<file path="src/rtl/intersection_controller.sv">
// Two-approach traffic light sequencer with all-red clearance, latched pedestrian
// walk phase and vehicle-actuated early termination of green.
module intersection_controller #(
    parameter int CNT_W       = 16,
    parameter int T_GREEN_MIN = 4,
    parameter int T_GREEN_MAX = 12,
    parameter int T_YELLOW    = 3,
    parameter int T_ALL_RED   = 2,
    parameter int T_WALK      = 5
) (
    input  logic clk_i,
    input  logic rst_i,
    input  logic ns_car_i,
    input  logic ew_car_i,
    input  logic ped_req_i,
    output logic ns_red_o,
    output logic ns_yellow_o,
    output logic ns_green_o,
    output logic ew_red_o,
    output logic ew_yellow_o,
    output logic ew_green_o,
    output logic walk_o,
    output logic ped_pending_o,
    output logic bad_state_o
);

    if (T_GREEN_MIN < 1 || T_GREEN_MIN > T_GREEN_MAX) begin : g_bad_green
        $error("intersection_controller: need 1 <= T_GREEN_MIN <= T_GREEN_MAX");
    end
    if (T_YELLOW < 1 || T_ALL_RED < 1 || T_WALK < 1) begin : g_bad_dur
        $error("intersection_controller: T_YELLOW, T_ALL_RED, T_WALK must be >= 1");
    end
    if ((64'(T_GREEN_MAX) >> CNT_W) != 0 || (64'(T_YELLOW) >> CNT_W) != 0 ||
        (64'(T_ALL_RED) >> CNT_W) != 0 || (64'(T_WALK) >> CNT_W) != 0) begin : g_bad_width
        $error("intersection_controller: a duration does not fit in CNT_W bits");
    end

    typedef enum logic [2:0] {
        ALL_RED   = 3'd0,
        NS_GREEN  = 3'd1,
        NS_YELLOW = 3'd2,
        EW_GREEN  = 3'd3,
        EW_YELLOW = 3'd4,
        PED_WALK  = 3'd5
    } state_t;

    localparam logic DIR_NS = 1'b0;
    localparam logic DIR_EW = 1'b1;

    localparam logic [CNT_W-1:0] LAST_ALL_RED   = CNT_W'(T_ALL_RED - 1);
    localparam logic [CNT_W-1:0] LAST_WALK      = CNT_W'(T_WALK - 1);
    localparam logic [CNT_W-1:0] LAST_YELLOW    = CNT_W'(T_YELLOW - 1);
    localparam logic [CNT_W-1:0] LAST_GREEN_MIN = CNT_W'(T_GREEN_MIN - 1);
    localparam logic [CNT_W-1:0] LAST_GREEN_MAX = CNT_W'(T_GREEN_MAX - 1);

    // Held as a plain vector so that codes outside the enum can be represented and flagged.
    logic [2:0]       state_reg;
    logic [2:0]       state_next;
    logic             next_dir;
    logic             dir_next;
    logic [CNT_W-1:0] phase_cnt;
    logic             ped_pending;
    logic             ns_green_done;
    logic             ew_green_done;

    // Green may end early only once its minimum has elapsed and someone else is waiting.
    assign ns_green_done = (phase_cnt == LAST_GREEN_MAX) ||
                           ((phase_cnt >= LAST_GREEN_MIN) && (ew_car_i || ped_pending));
    assign ew_green_done = (phase_cnt == LAST_GREEN_MAX) ||
                           ((phase_cnt >= LAST_GREEN_MIN) && (ns_car_i || ped_pending));

    always_comb begin
        state_next = state_reg;
        dir_next   = next_dir;
        case (state_reg)
            ALL_RED: begin
                if (phase_cnt == LAST_ALL_RED) begin
                    if (ped_pending)
                        state_next = PED_WALK;
                    else
                        state_next = (next_dir == DIR_EW) ? EW_GREEN : NS_GREEN;
                end
            end
            PED_WALK: begin
                if (phase_cnt == LAST_WALK)
                    state_next = (next_dir == DIR_EW) ? EW_GREEN : NS_GREEN;
            end
            NS_GREEN: begin
                if (ns_green_done)
                    state_next = NS_YELLOW;
            end
            EW_GREEN: begin
                if (ew_green_done)
                    state_next = EW_YELLOW;
            end
            NS_YELLOW: begin
                if (phase_cnt == LAST_YELLOW) begin
                    state_next = ALL_RED;
                    dir_next   = DIR_EW;
                end
            end
            EW_YELLOW: begin
                if (phase_cnt == LAST_YELLOW) begin
                    state_next = ALL_RED;
                    dir_next   = DIR_NS;
                end
            end
            default: state_next = ALL_RED;
        endcase
    end

    always_ff @(posedge clk_i) begin
        if (rst_i) begin
            state_reg   <= ALL_RED;
            next_dir    <= DIR_NS;
            phase_cnt   <= '0;
            ped_pending <= 1'b0;
        end else begin
            state_reg <= state_next;
            next_dir  <= dir_next;
            phase_cnt <= (state_next != state_reg) ? '0 : phase_cnt + CNT_W'(1);
            // Button presses during the walk, or on the edge that starts it, are already served.
            if (state_reg == PED_WALK || (state_reg == ALL_RED && state_next == PED_WALK))
                ped_pending <= 1'b0;
            else if (ped_req_i)
                ped_pending <= 1'b1;
        end
    end

    always_comb begin
        ns_red_o    = 1'b1;
        ns_yellow_o = 1'b0;
        ns_green_o  = 1'b0;
        ew_red_o    = 1'b1;
        ew_yellow_o = 1'b0;
        ew_green_o  = 1'b0;
        walk_o      = 1'b0;
        bad_state_o = 1'b0;
        case (state_reg)
            ALL_RED:   ;
            NS_GREEN:  begin ns_red_o = 1'b0; ns_green_o  = 1'b1; end
            NS_YELLOW: begin ns_red_o = 1'b0; ns_yellow_o = 1'b1; end
            EW_GREEN:  begin ew_red_o = 1'b0; ew_green_o  = 1'b1; end
            EW_YELLOW: begin ew_red_o = 1'b0; ew_yellow_o = 1'b1; end
            PED_WALK:  walk_o = 1'b1;
            default:   bad_state_o = 1'b1;
        endcase
    end

    assign ped_pending_o = ped_pending;

endmodule

</file>
<file path="config.mk">
export PLATFORM = asap7
export DESIGN_NAME = intersection_controller
export DESIGN_NICKNAME = d
export VERILOG_FILES = /design/src/rtl/intersection_controller.sv
export SDC_FILE = /design/constraint.sdc
export NUM_CORES = 1
export LEC_CHECK = 0
export BUFFER_PORTS_ARGS = -buffer_cell BUFx2_ASAP7_75t_R
export CORE_MARGIN = 2
export CORE_UTILIZATION = 58
export CORNER = BC
export DETAILED_ROUTE_END_ITERATION = 7
export MAX_ROUTING_LAYER = M5
export PLACE_DENSITY_LB_ADDON = 0.05
export RECOVER_POWER = 100
export SLEW_MARGIN = 20
export SYNTH_ARGS = -nofsm -noshare
export SYNTH_HDL_FRONTEND = slang
export SYNTH_SLANG_ARGS = --single-unit
export TNS_END_PERCENT = 5
</file>
<file path="constraint.sdc">
# times in ps, capacitances in fF
create_clock -name clk_i -period 280 [get_ports clk_i]
set_input_delay 42 -clock clk_i [delete_from_list [all_inputs] [get_ports clk_i]]
set_output_delay 42 -clock clk_i [all_outputs]
set_load 0.5 [all_outputs]
</file>
Word level (Yosys, flattened, before mapping)
Index checks and enable logic that the tools add are counted.
W data, S select, Z words.
{"block": "op_classes", "eq_ne": 13, "n_lt_le_gt_ge": 1, "n_reduce_logical": 17, "n_mux": 19, "n_addsub": 1}
{"operator": "$mux W3", "count": 6}
{"operator": "$add A16 B1 Y16 const B", "count": 1}
{"operator": "$eq A16 B1 Y1 const B", "count": 1}
{"operator": "$eq A16 B2 Y1 const B", "count": 1}
{"operator": "$eq A16 B3 Y1 const B", "count": 1}
{"operator": "$eq A16 B4 Y1 const B", "count": 1}
{"operator": "$ge A16 B2 Y1 const B", "count": 1}
{"operator": "$pmux W3 S5", "count": 1}
{"operator": "$mux W1", "count": 10}
{"operator": "$reduce_or A2 Y1", "count": 5}
{"operator": "$eq A3 B3 Y1 const B", "count": 3}
{"operator": "$eq A3 B2 Y1 const B", "count": 2}
{"operator": "$reduce_or A6 Y1", "count": 1}
{"operator": "$logic_or A1 B1 Y1", "count": 5}
{"operator": "$ne A2 B2 Y1 const B", "count": 2}
{"operator": "$eq A3 B1 Y1 const B", "count": 1}
{"operator": "$logic_and A1 B1 Y1", "count": 3}
{"operator": "$logic_not A3 Y1", "count": 1}
{"operator": "$ne A3 B3 Y1", "count": 1}
{"operator": "$reduce_and A3 Y1", "count": 1}
{"operator": "$mux W2", "count": 1}
{"operator": "$pmux W1 S2", "count": 1}
{"operator": "$reduce_bool A2 Y1", "count": 1}
{"block": "totals", "register_bits": 21, "output_inout_bits": 9}

Depth between registers and ports, before layout
Gate-level depths: netlist of the first run.
{"block": "depth", "ltp_word": 9, "mapped_depth": 9, "ltp_nobuf": 6}

Worst setup path before layout of the first run
No wires, ideal clock.
{"block": "synth_path", "path_type": "reg2reg", "start": "reg phase_cnt[2]", "end": "reg phase_cnt[15]", "n_path_buf": 0, "setup_ps": 15.2, "stages_incl_launch_ff": 7, "slack_ps": 32.3, "t_arrival_ps": 232.5, "period_less_slack_ps": 247.7, "cell_sequence": "DFFHQNx1 -> OR4x2 -> OR4x2 -> OR4x2 -> OR3x1 -> XOR2x2 -> AND3x2"}
{"block": "synth_between", "elab_chain_len": 7, "elab_cells_between_ends": 18, "classes_between": "add/sub: 1; order compare: 1; eq/ne: 5; mux: 6; reduce/logical: 5"}
{"element": "start, declared", "line_no": "61", "text": "logic [CNT_W-1:0] phase_cnt;"}
{"element": "start signal, assigned", "line_no": "121", "text": "phase_cnt <= (state_next != state_reg) ? '0 : phase_cnt + CNT_W'(1);"}
{"element": "$ge A16 B2 Y1", "line_no": "68, 70"}
{"element": "$logic_and A1 B1 Y1 (on tied branches)", "line_no": "68, 70"}
{"element": "$logic_or A1 B1 Y1 (on tied branches)", "line_no": "67, 69"}
{"element": "$mux W3 (on tied branches)", "line_no": "89, 93"}
{"element": "$pmux W3 S5", "line_no": "75", "text": "case (state_reg)"}
{"element": "$ne A3 B3 Y1", "line_no": "121"}
{"element": "$reduce_or A2 Y1 (no line)"}
Several ways; a longest one is shown, not always the timed one.
A chain may end at the register's enable or synchronous reset.

Final worst setup path of the first run
{"block": "layout_path", "start": "reg phase_cnt[10]", "end": "reg phase_cnt[15]"}
Same word-level chain as after synthesis.

==> impl_results.md, run 1 <==
- Initial DRC count: 24
- Row count: 20
- Area share of the largest cell type after synthesis: 32.76%
- Max VDD drop: 14.28 mV
- First-pass DRT Iterations: 2
- Simple-gate share of the synthesized area: 33.78%
- Startpoint types: flop
- Maxcap violations: 0
- Peak Freq: 3.993 GHz
- Antenna diodes: 0
- Total grt overflow: 0
- WS Path Type: flop to flop
- Post_cts resized: 0
- Syn avg cell area: 0.1272 sq um
- Clk_skew: 3.252 ps
- Placement Cell Area: 20.28 sq um
- Quantity of I/O buffers inserted on ports: 13
- Die width: 9.676 um
- GRT Resource Usage Total: 5.425%
- CTS H-tree lvls: 1
- First-pass GRT wire length: 503 um
- Leakage power: 13.86 nW
- Clock Path Buffers: 2
- Max-slew violations: 0
- Die H: 9.676 um
- DP Wirelength: 243.4 um
- WP data arrival: 281 ps
- Number of global-route vias before repair: 1,180
- Final min period: 250.4 ps
- Post-synthesis xor/xnor area fraction: 10.30%
- Crit-path max FO: 16
- Commonest non-fill, non-tap cells in the layout: DFFHQNx1 (21), AND3x1 (19), INVx1 (16), BUFx2 (16)
- Layout fillers: 176
- Num CTS Buffers: 3
- Period Utilization, post-route: 89.43%
- Root buf cell: BUFx2
- Initial Utilization: 61.64%
- Area of the multi-input gates: 11.07 sq um
- Routed WL per cell: 1.563 um
- Post-synthesis adder-cell area fraction: 0%
- Nets@finish: 165
- Setup tns final: 0 ps
- Post-CTS Setup Bufs: 0
- Number of flip-flops in the largest register: 16
- Clock Sink Count: 21
- Largest family of logic cells by synthesized area: simple AND/OR/NAND/NOR gates
- Seq. cell area: 6.124 sq um
- HP Class: primary input to flop
- I/O pin total: 14
- Skew-Pair Late Insertion Delay: 36 ps
- Ys Warns: 1
- Distinct cells, synth: 33
- Pin slew with the least headroom to its limit: 82.44 ps
- Final ANT Viol Nets: 0
- Complex-gate fraction of the synthesized area: 15.21%
- Top cells by area, synth: DFFHQNx1 (33%), AND3x1 (8.9%), XOR2x2 (7.7%)
- Slew Limit Headroom: 74.24%
- Final hold slack: 12.69 ps
- Final setup fails: 0
- Routability Congestion: 0.5459
- CP required: 311 ps
- Status: completed
- CTS tree: done
- Die area: 93.63 sq um
- Total length of routed wires: 311 um
- Final instance area: 20.92 sq um
- Largest net degree at the start of global routing: 17
- Commonest non-fill, non-tap cell in the layout: DFFHQNx1
- Sequential fraction of the synthesis area: 32.76%
- Area Overhead vs Synth: 11.93%
- Post-synthesis cell type with the largest combined area: DFFHQNx1
- Share of cells above drive strength 1: 35.22%
- Synth Register Bits: 21
- Post-synthesis cell count: 147
- Worst-path clk slew: 30 ps
- Power Density: 18,180 nW/um^2
- Core area: 30.33 sq um
- Synthesized cell area: 18.69 sq um
- Worst setup EP type: flop
- RSZ-0062 raised after global routing: false
- Drt drc: 0
- DR vias/cell: 6.357
- Syn nets: 152
- Hold buffer count at CTS: 0
- Vias: 1,265
- Endpoints failing hold: 0
==> final timing paths <==
check                                               from                        to  slack, ps  depth (start not counted)
worst min-delay path                               rst_i   state_reg[0]$_SDFF_PP0_         13                          2
worst max register to register  phase_cnt[10]$_SDFF_PP0_  phase_cnt[15]$_SDFF_PP0_         30                          6
worst min register to register   phase_cnt[0]$_SDFF_PP0_   phase_cnt[0]$_SDFF_PP0_         56                          2
worst max-delay path            phase_cnt[10]$_SDFF_PP0_  phase_cnt[15]$_SDFF_PP0_         30                          6
==> through the flow <==
stage / total power [mW] / worst slack, ps / util (%) / instances
after floorplan: 0.2744 / 32.26 / - / 147
after global routing: 0.3912 / 22.97 / 68.99 / 199
after CTS: 0.3828 / 33.96 / 69.04 / 199
final: 0.3804 / 29.58 / 68.99 / 199
after detailed placement: 0.2851 / 33.31 / 66.88 / 195
after global placement: 0.2836 / 35.63 / 66.88 / 195
==> power breakdown <==
part           total (mW)  internal (mW)  leakage, nW  switching [mW]
Combinational       0.133         0.0647         9.82          0.0686
Sequential          0.146          0.132         3.45          0.0141
Clock               0.101         0.0621        0.587          0.0390
==> area by class of cell <==
type / count / area share, %
clock buffers: 4 / 3.136
inverters: 16 / 3.345
multi-input cells: 102 / 52.89
flip-flops and latches: 21 / 29.27
well taps: 40 / 5.575
repair buffers: 16 / 5.784
==> metal layers <==
metal	track usage [%]	wire (um)
M2	8.910	127
M3	8.504	155
M4	1.243	15
M5	1.529	13
M6	-	0
M7	-	0
==> worst max-delay path, cell delays in order, from the launching register on <==
cell and delay, ps:
DFFHQNx1 54, AND4x1 38, AND4x1 33, AO21x1 16, AO21x1 16, AND4x1 55, AND3x2 30
==> cell usage after synthesis <==
cell type / count
OR2x2: 3
BUFx6f: 2
AO31x2: 1
NAND2x1: 5
AO21x1: 6
NAND3x1: 1
NOR3x1: 1
AND3x1: 19
AND4x2: 1
DFFHQNx1: 21
OR5x1: 1
INVx1: 16
OR3x1: 6
AOI21x1: 3
OAI21x1: 3
AO221x1: 1
AOI22x1: 1
AND4x1: 6
XOR2x2: 9
BUFx3: 4
OA211x2: 3
NOR2x1: 9
AND2x2: 4
BUFx2: 2
OR3x4: 2
OR4x2: 3
OR3x2: 1
OR4x1: 2
AO32x1: 1
AND3x2: 2
OA21x2: 4
XNOR2x2: 3
OA31x2: 1
==> logic make-up after synthesis <==
group / count (synthesis)
and+or+nand+nor: 66
AOI/OAI and AO/OA: 24
xor gates and xnor gates: 12
DFF: 21
buffers and inverters: 24
(Power assumes the default switching activity.)
==> inputs of run 2 (changes only) <==
--- a/config.mk
+++ b/config.mk
@@ -6,6 +6,7 @@
 export NUM_CORES = 1
 export LEC_CHECK = 0
 export BUFFER_PORTS_ARGS = -buffer_cell BUFx2_ASAP7_75t_R
+export CORE_ASPECT_RATIO = 0.8
 export CORE_MARGIN = 2
 export CORE_UTILIZATION = 58
 export CORNER = BC
==> impl_results.md, run 2 (synthesis gave the netlist of run 1 again) <==
- Worst setup EP type: flop
- Tot Pwr: 0.3351 mW
- Clk_skew: 2.621 ps
- RR Startpoint: phase_cnt[3]$_SDFF_PP0_
- First-pass GRT wire length: 544 um
- DR vias/cell: 6.831
- Total grt overflow: 0
- R2R Setup Slk: 29 ps
- Max VDD drop: 3.786 mV
- Antenna diodes: 0
- Initial Utilization: 61.40%
- GRT Resource Usage Total: 5.803%
- Final Util: 67.15%
- Final ANT Viol Nets: 0
- Layout fillers: 180
- Worst hold path depth: 2
- Startpoint types: flop
- Maxcap violations: 0
- Final min period: 250.9 ps
- CTS H-tree lvls: 1
- Max-slew violations: 0
- HP Class: primary input to flop
- WP data arrival: 279 ps
- Final hold slack: 14.53 ps
- Hold buffer count at CTS: 0
- Share of cells above drive strength 1: 35.22%
- Crit path capture: phase_cnt[15]$_SDFF_PP0_
- Power Density: 16,390 nW/um^2
- Worst-path clk slew: 26 ps
- Commonest non-fill, non-tap cells in the layout: DFFHQNx1 (21), AND3x1 (19), BUFx2 (17), INVx1 (16)
- Core area: 30.44 sq um
- CTS tree: done
- Final instance area: 20.44 sq um
- Worst Setup SP: phase_cnt[3]$_SDFF_PP0_
- Peak Freq: 3.985 GHz
- RSZ-0062 raised after global routing: false
- Area of the multi-input gates: 11.07 sq um
- R2R depth: 6
- Reg-to-Reg End: phase_cnt[15]$_SDFF_PP0_
- CP required: 308 ps
- Crit-path max FO: 6
- Die width: 10.35 um
- Root buf cell: BUFx2
- Clock Path Buffers: 2
- Skew-Pair Late Insertion Delay: 35 ps
- Row count: 18
- Routed WL per cell: 1.728 um
- Nets@finish: 165
- Commonest non-fill, non-tap cell in the layout: DFFHQNx1
- Leakage power: 13.43 nW
- Number of global-route vias before repair: 1,180
- Number of flip-flops in the largest register: 16
- Vias: 1,332
- Endpoints failing hold: 0
- Quantity of I/O buffers inserted on ports: 13
- Status: completed
- Seq. cell area: 6.124 sq um
- DP Wirelength: 263.8 um
- Setup tns final: 0 ps
- Placement Cell Area: 20.16 sq um
- Routability Congestion: 0.5386
- First-pass DRT Iterations: 3
- Clock Sink Count: 21
- Period Utilization, post-route: 89.62%
- Initial DRC count: 81
- Final setup fails: 0
- WS Path Type: flop to flop
- Die H: 9.077 um
- Pin slew with the least headroom to its limit: 52.53 ps
- Post-CTS Setup Bufs: 0
- Post_cts resized: 0
- Die area: 93.91 sq um
- Total length of routed wires: 337 um
- Area Overhead vs Synth: 9.358%
- Slew Limit Headroom: 83.58%
- I/O pin total: 14
- Largest net degree at the start of global routing: 17
- Drt drc: 0
- Num CTS Buffers: 3
## run 2: cell types whose count changed in the layout (fill, tap and decap cells not counted)
| cell | before | now |
|---|---|---|
| BUFx24 | 1 | 0 |
| OR4x2 | 3 | 2 |
| BUFx2 | 16 | 17 |
| AND4x2 | 0 | 1 |
| OR4x1 | 2 | 3 |
| AND4x1 | 7 | 6 |
## run 2: how the worst min path moves through the flow
stage          slack (ps)  startpoint                       to
6_report               15       rst_i  state_reg[0]$_SDFF_PP0_
3_5_place_dp           55       rst_i  state_reg[0]$_SDFF_PP0_
3_3_place_gp           55       rst_i  state_reg[0]$_SDFF_PP0_
2_1_floorplan          37       rst_i  state_reg[0]$_SDFF_PP0_
5_1_grt                14       rst_i  state_reg[0]$_SDFF_PP0_
4_1_cts                14       rst_i  state_reg[0]$_SDFF_PP0_
## run 2: worst max-delay path: stages, from the launching register on
cell and delay, ps:
DFFHQNx1 50, OR4x1 45, OR4x2 42, OR4x2 38, OR3x1 23, XOR2x2 25
AND3x2 20
## run 2: final cells by class
type	instances	share of cell area (%)
clock buffers	4	1.427
inverters	16	3.424
multi-input cells	102	54.14
flip-flops and latches	21	29.96
well taps	36	5.136
repair buffers	16	5.920
## run 2: through the flow
step	setup WS, ps	cells
finish	29.06	195
global placement	35.46	191
CTS	32.56	195
floorplan	32.26	147
global route	24.28	195
detailed placement	31.56	191
## run 2: power by group
| group | switching [mW] | internal, mW | total [mW] |
|---|---|---|---|
| combinational | 0.0693 | 0.0655 | 0.135 |
| sequential | 0.0144 | 0.132 | 0.146 |
| clock | 0.0349 | 0.0192 | 0.0541 |
| total | 0.119 | 0.216 | 0.335 |
## run 2: layer usage
layer / GRT usage, % / routed length [um] / vias up
M1: - / - / 533
M2: 9.795 / 147 / 717
M3: 8.717 / 153 / 68
M4: 1.938 / 21 / 14
M5: 1.105 / 14 / 0
M6: - / 0 / 0
M7: - / 0 / -
==> inputs of run 3 (changes only) <==
==> constraint.sdc (replaced) <==
# times in ps, capacitances in fF
create_clock -name clk_i -period 280 [get_ports clk_i]
set_input_delay 28 -clock clk_i [delete_from_list [all_inputs] [get_ports clk_i]]
set_output_delay 28 -clock clk_i [all_outputs]
set_load 0.5 [all_outputs]
==> impl_results.md, run 3 (synthesis gave the netlist of run 1 again) <==
- Switch Pwr: 0.1187 mW
- Num CTS Buffers: 3
- Internal power: 0.2167 mW
- DR vias/cell: 6.821
- Total grt overflow: 0
- Share of cells above drive strength 1: 35.63%
- CP required: 308 ps
- Largest net degree at the start of global routing: 17
- Power Density: 16,350 nW/um^2
- Total length of routed wires: 338 um
- Place WS: 31.56 ps
- Vias: 1,337
- Final Util: 67.39%
- Startpoint types: flop
- Status: completed
- First-pass GRT wire length: 544 um
- Quantity of I/O buffers inserted on ports: 13
- Die H: 9.077 um
- Nets@finish: 166
- Clock Path Buffers: 2
- First-pass DRT Iterations: 3
- Row count: 18
- Final ANT Viol Nets: 0
- DP Wirelength: 263.8 um
- Core area: 30.44 sq um
- Post-CTS Setup Bufs: 0
- Pin slew with the least headroom to its limit: 52.71 ps
- RSZ-0062 raised after global routing: false
- Max-slew violations: 0
- Initial Utilization: 61.40%
- HP Class: primary input to flop
- Area Overhead vs Synth: 9.748%
- Final min period: 250.7 ps
- Die area: 93.91 sq um
- Worst-path clk slew: 26 ps
- CTS H-tree lvls: 1
- Clk pwr share: 16.1%
- Routability Congestion: 0.5386
- Die width: 10.35 um
- Slack of the critical path: 29.30 ps
- Number of global-route vias before repair: 1,180
- Clock Sink Count: 21
- Period Utilization, post-route: 89.53%
- Number of flip-flops in the largest register: 16
- Clk_skew: 2.638 ps
- GRT Resource Usage Total: 5.803%
- Skew-Pair Late Insertion Delay: 35 ps
- Initial DRC count: 73
- Max VDD drop: 3.789 mV
- Commonest non-fill, non-tap cells in the layout: DFFHQNx1 (21), AND3x1 (19), BUFx2 (18), INVx1 (16)
- Sequential share of power: 43.6%
- Maxcap violations: 0
- Root buf cell: BUFx2
- CTS tree: done
- Slew Limit Headroom: 83.53%
- Net Sw Frac: 35.40%
- WP data arrival: 279 ps
- Crit-path max FO: 6
- Final setup fails: 0
- Endpoints failing hold: 0
- Peak Freq: 3.989 GHz
- I/O pin total: 14
- Routed WL per cell: 1.724 um
- Commonest non-fill, non-tap cell in the layout: DFFHQNx1
- Worst setup EP type: flop
- Leakage power: 13.47 nW
- Setup tns final: 0 ps
- Power share of the combinational group: 40.3%
- WS Path Type: flop to flop
- Antenna diodes: 0
- Tot Pwr: 0.3354 mW
- Drt drc: 0
==> run 3: changes by cell type in the layout (fill, tap and decap cells not counted), sizes merged <==
cell  delta
BUF      +1
==> run 3: metal layers <==
layer / GRT usage (%) / wire (um)
M6: - / 0
M4: 1.938 / 20
M2: 9.795 / 150
M5: 1.105 / 14
M7: - / 0
M3: 8.717 / 153
==> run 3: final cells by class <==
cell class	instances	area (sq um)
Clock buffer	4	0.2916
Inverter	16	0.6998
Sequential cell	21	6.124
Fill cell	179	9.929
Multi-Input combinational cell	102	11.07
Timing Repair Buffer	17	1.283
Tap cell	36	1.050
==> run 3: final timing paths <==
kind	depth (start not counted)	start	slack, ps	to
worst max register to register	6	phase_cnt[3]$_SDFF_PP0_	29	phase_cnt[15]$_SDFF_PP0_
worst max-delay path	6	phase_cnt[3]$_SDFF_PP0_	29	phase_cnt[15]$_SDFF_PP0_
worst min-delay path	3	rst_i	12	state_reg[0]$_SDFF_PP0_
worst min register to register	2	phase_cnt[0]$_SDFF_PP0_	56	phase_cnt[0]$_SDFF_PP0_
==> run 3: what timing repair did <==
action,4_1_cts,5_1_grt
hold endpoints to repair,0,1
hold buffers,0,1
resized for setup,0,0
==> run 3: power by group through the flow <==
stage	combinational [mW]	clock, mW	sequential [mW]
floorplan	0.128	0	0.146
detailed placement	0.136	0	0.151
global route	0.140	0.0576	0.147
global placement	0.133	0	0.151
finish	0.135	0.0541	0.146
CTS	0.135	0.0548	0.146
==> run 3: critical path, stage by stage, from the launching register on <==
cell and delay, ps:
DFFHQNx1 50, OR4x1 45, OR4x2 42, OR4x2 38
OR3x1 23, XOR2x2 25, AND3x2 20
==> run 3: per-stage QoR <==
stage	cell area, sq um	hold slack [ps]	cells
3_5_place_dp	20.16	40.90	191
6_report	20.51	12.27	196
4_1_cts	20.46	0.4466	195
5_1_grt	20.51	11.80	196
3_3_place_gp	20.16	41.07	191
2_1_floorplan	18.69	22.73	147
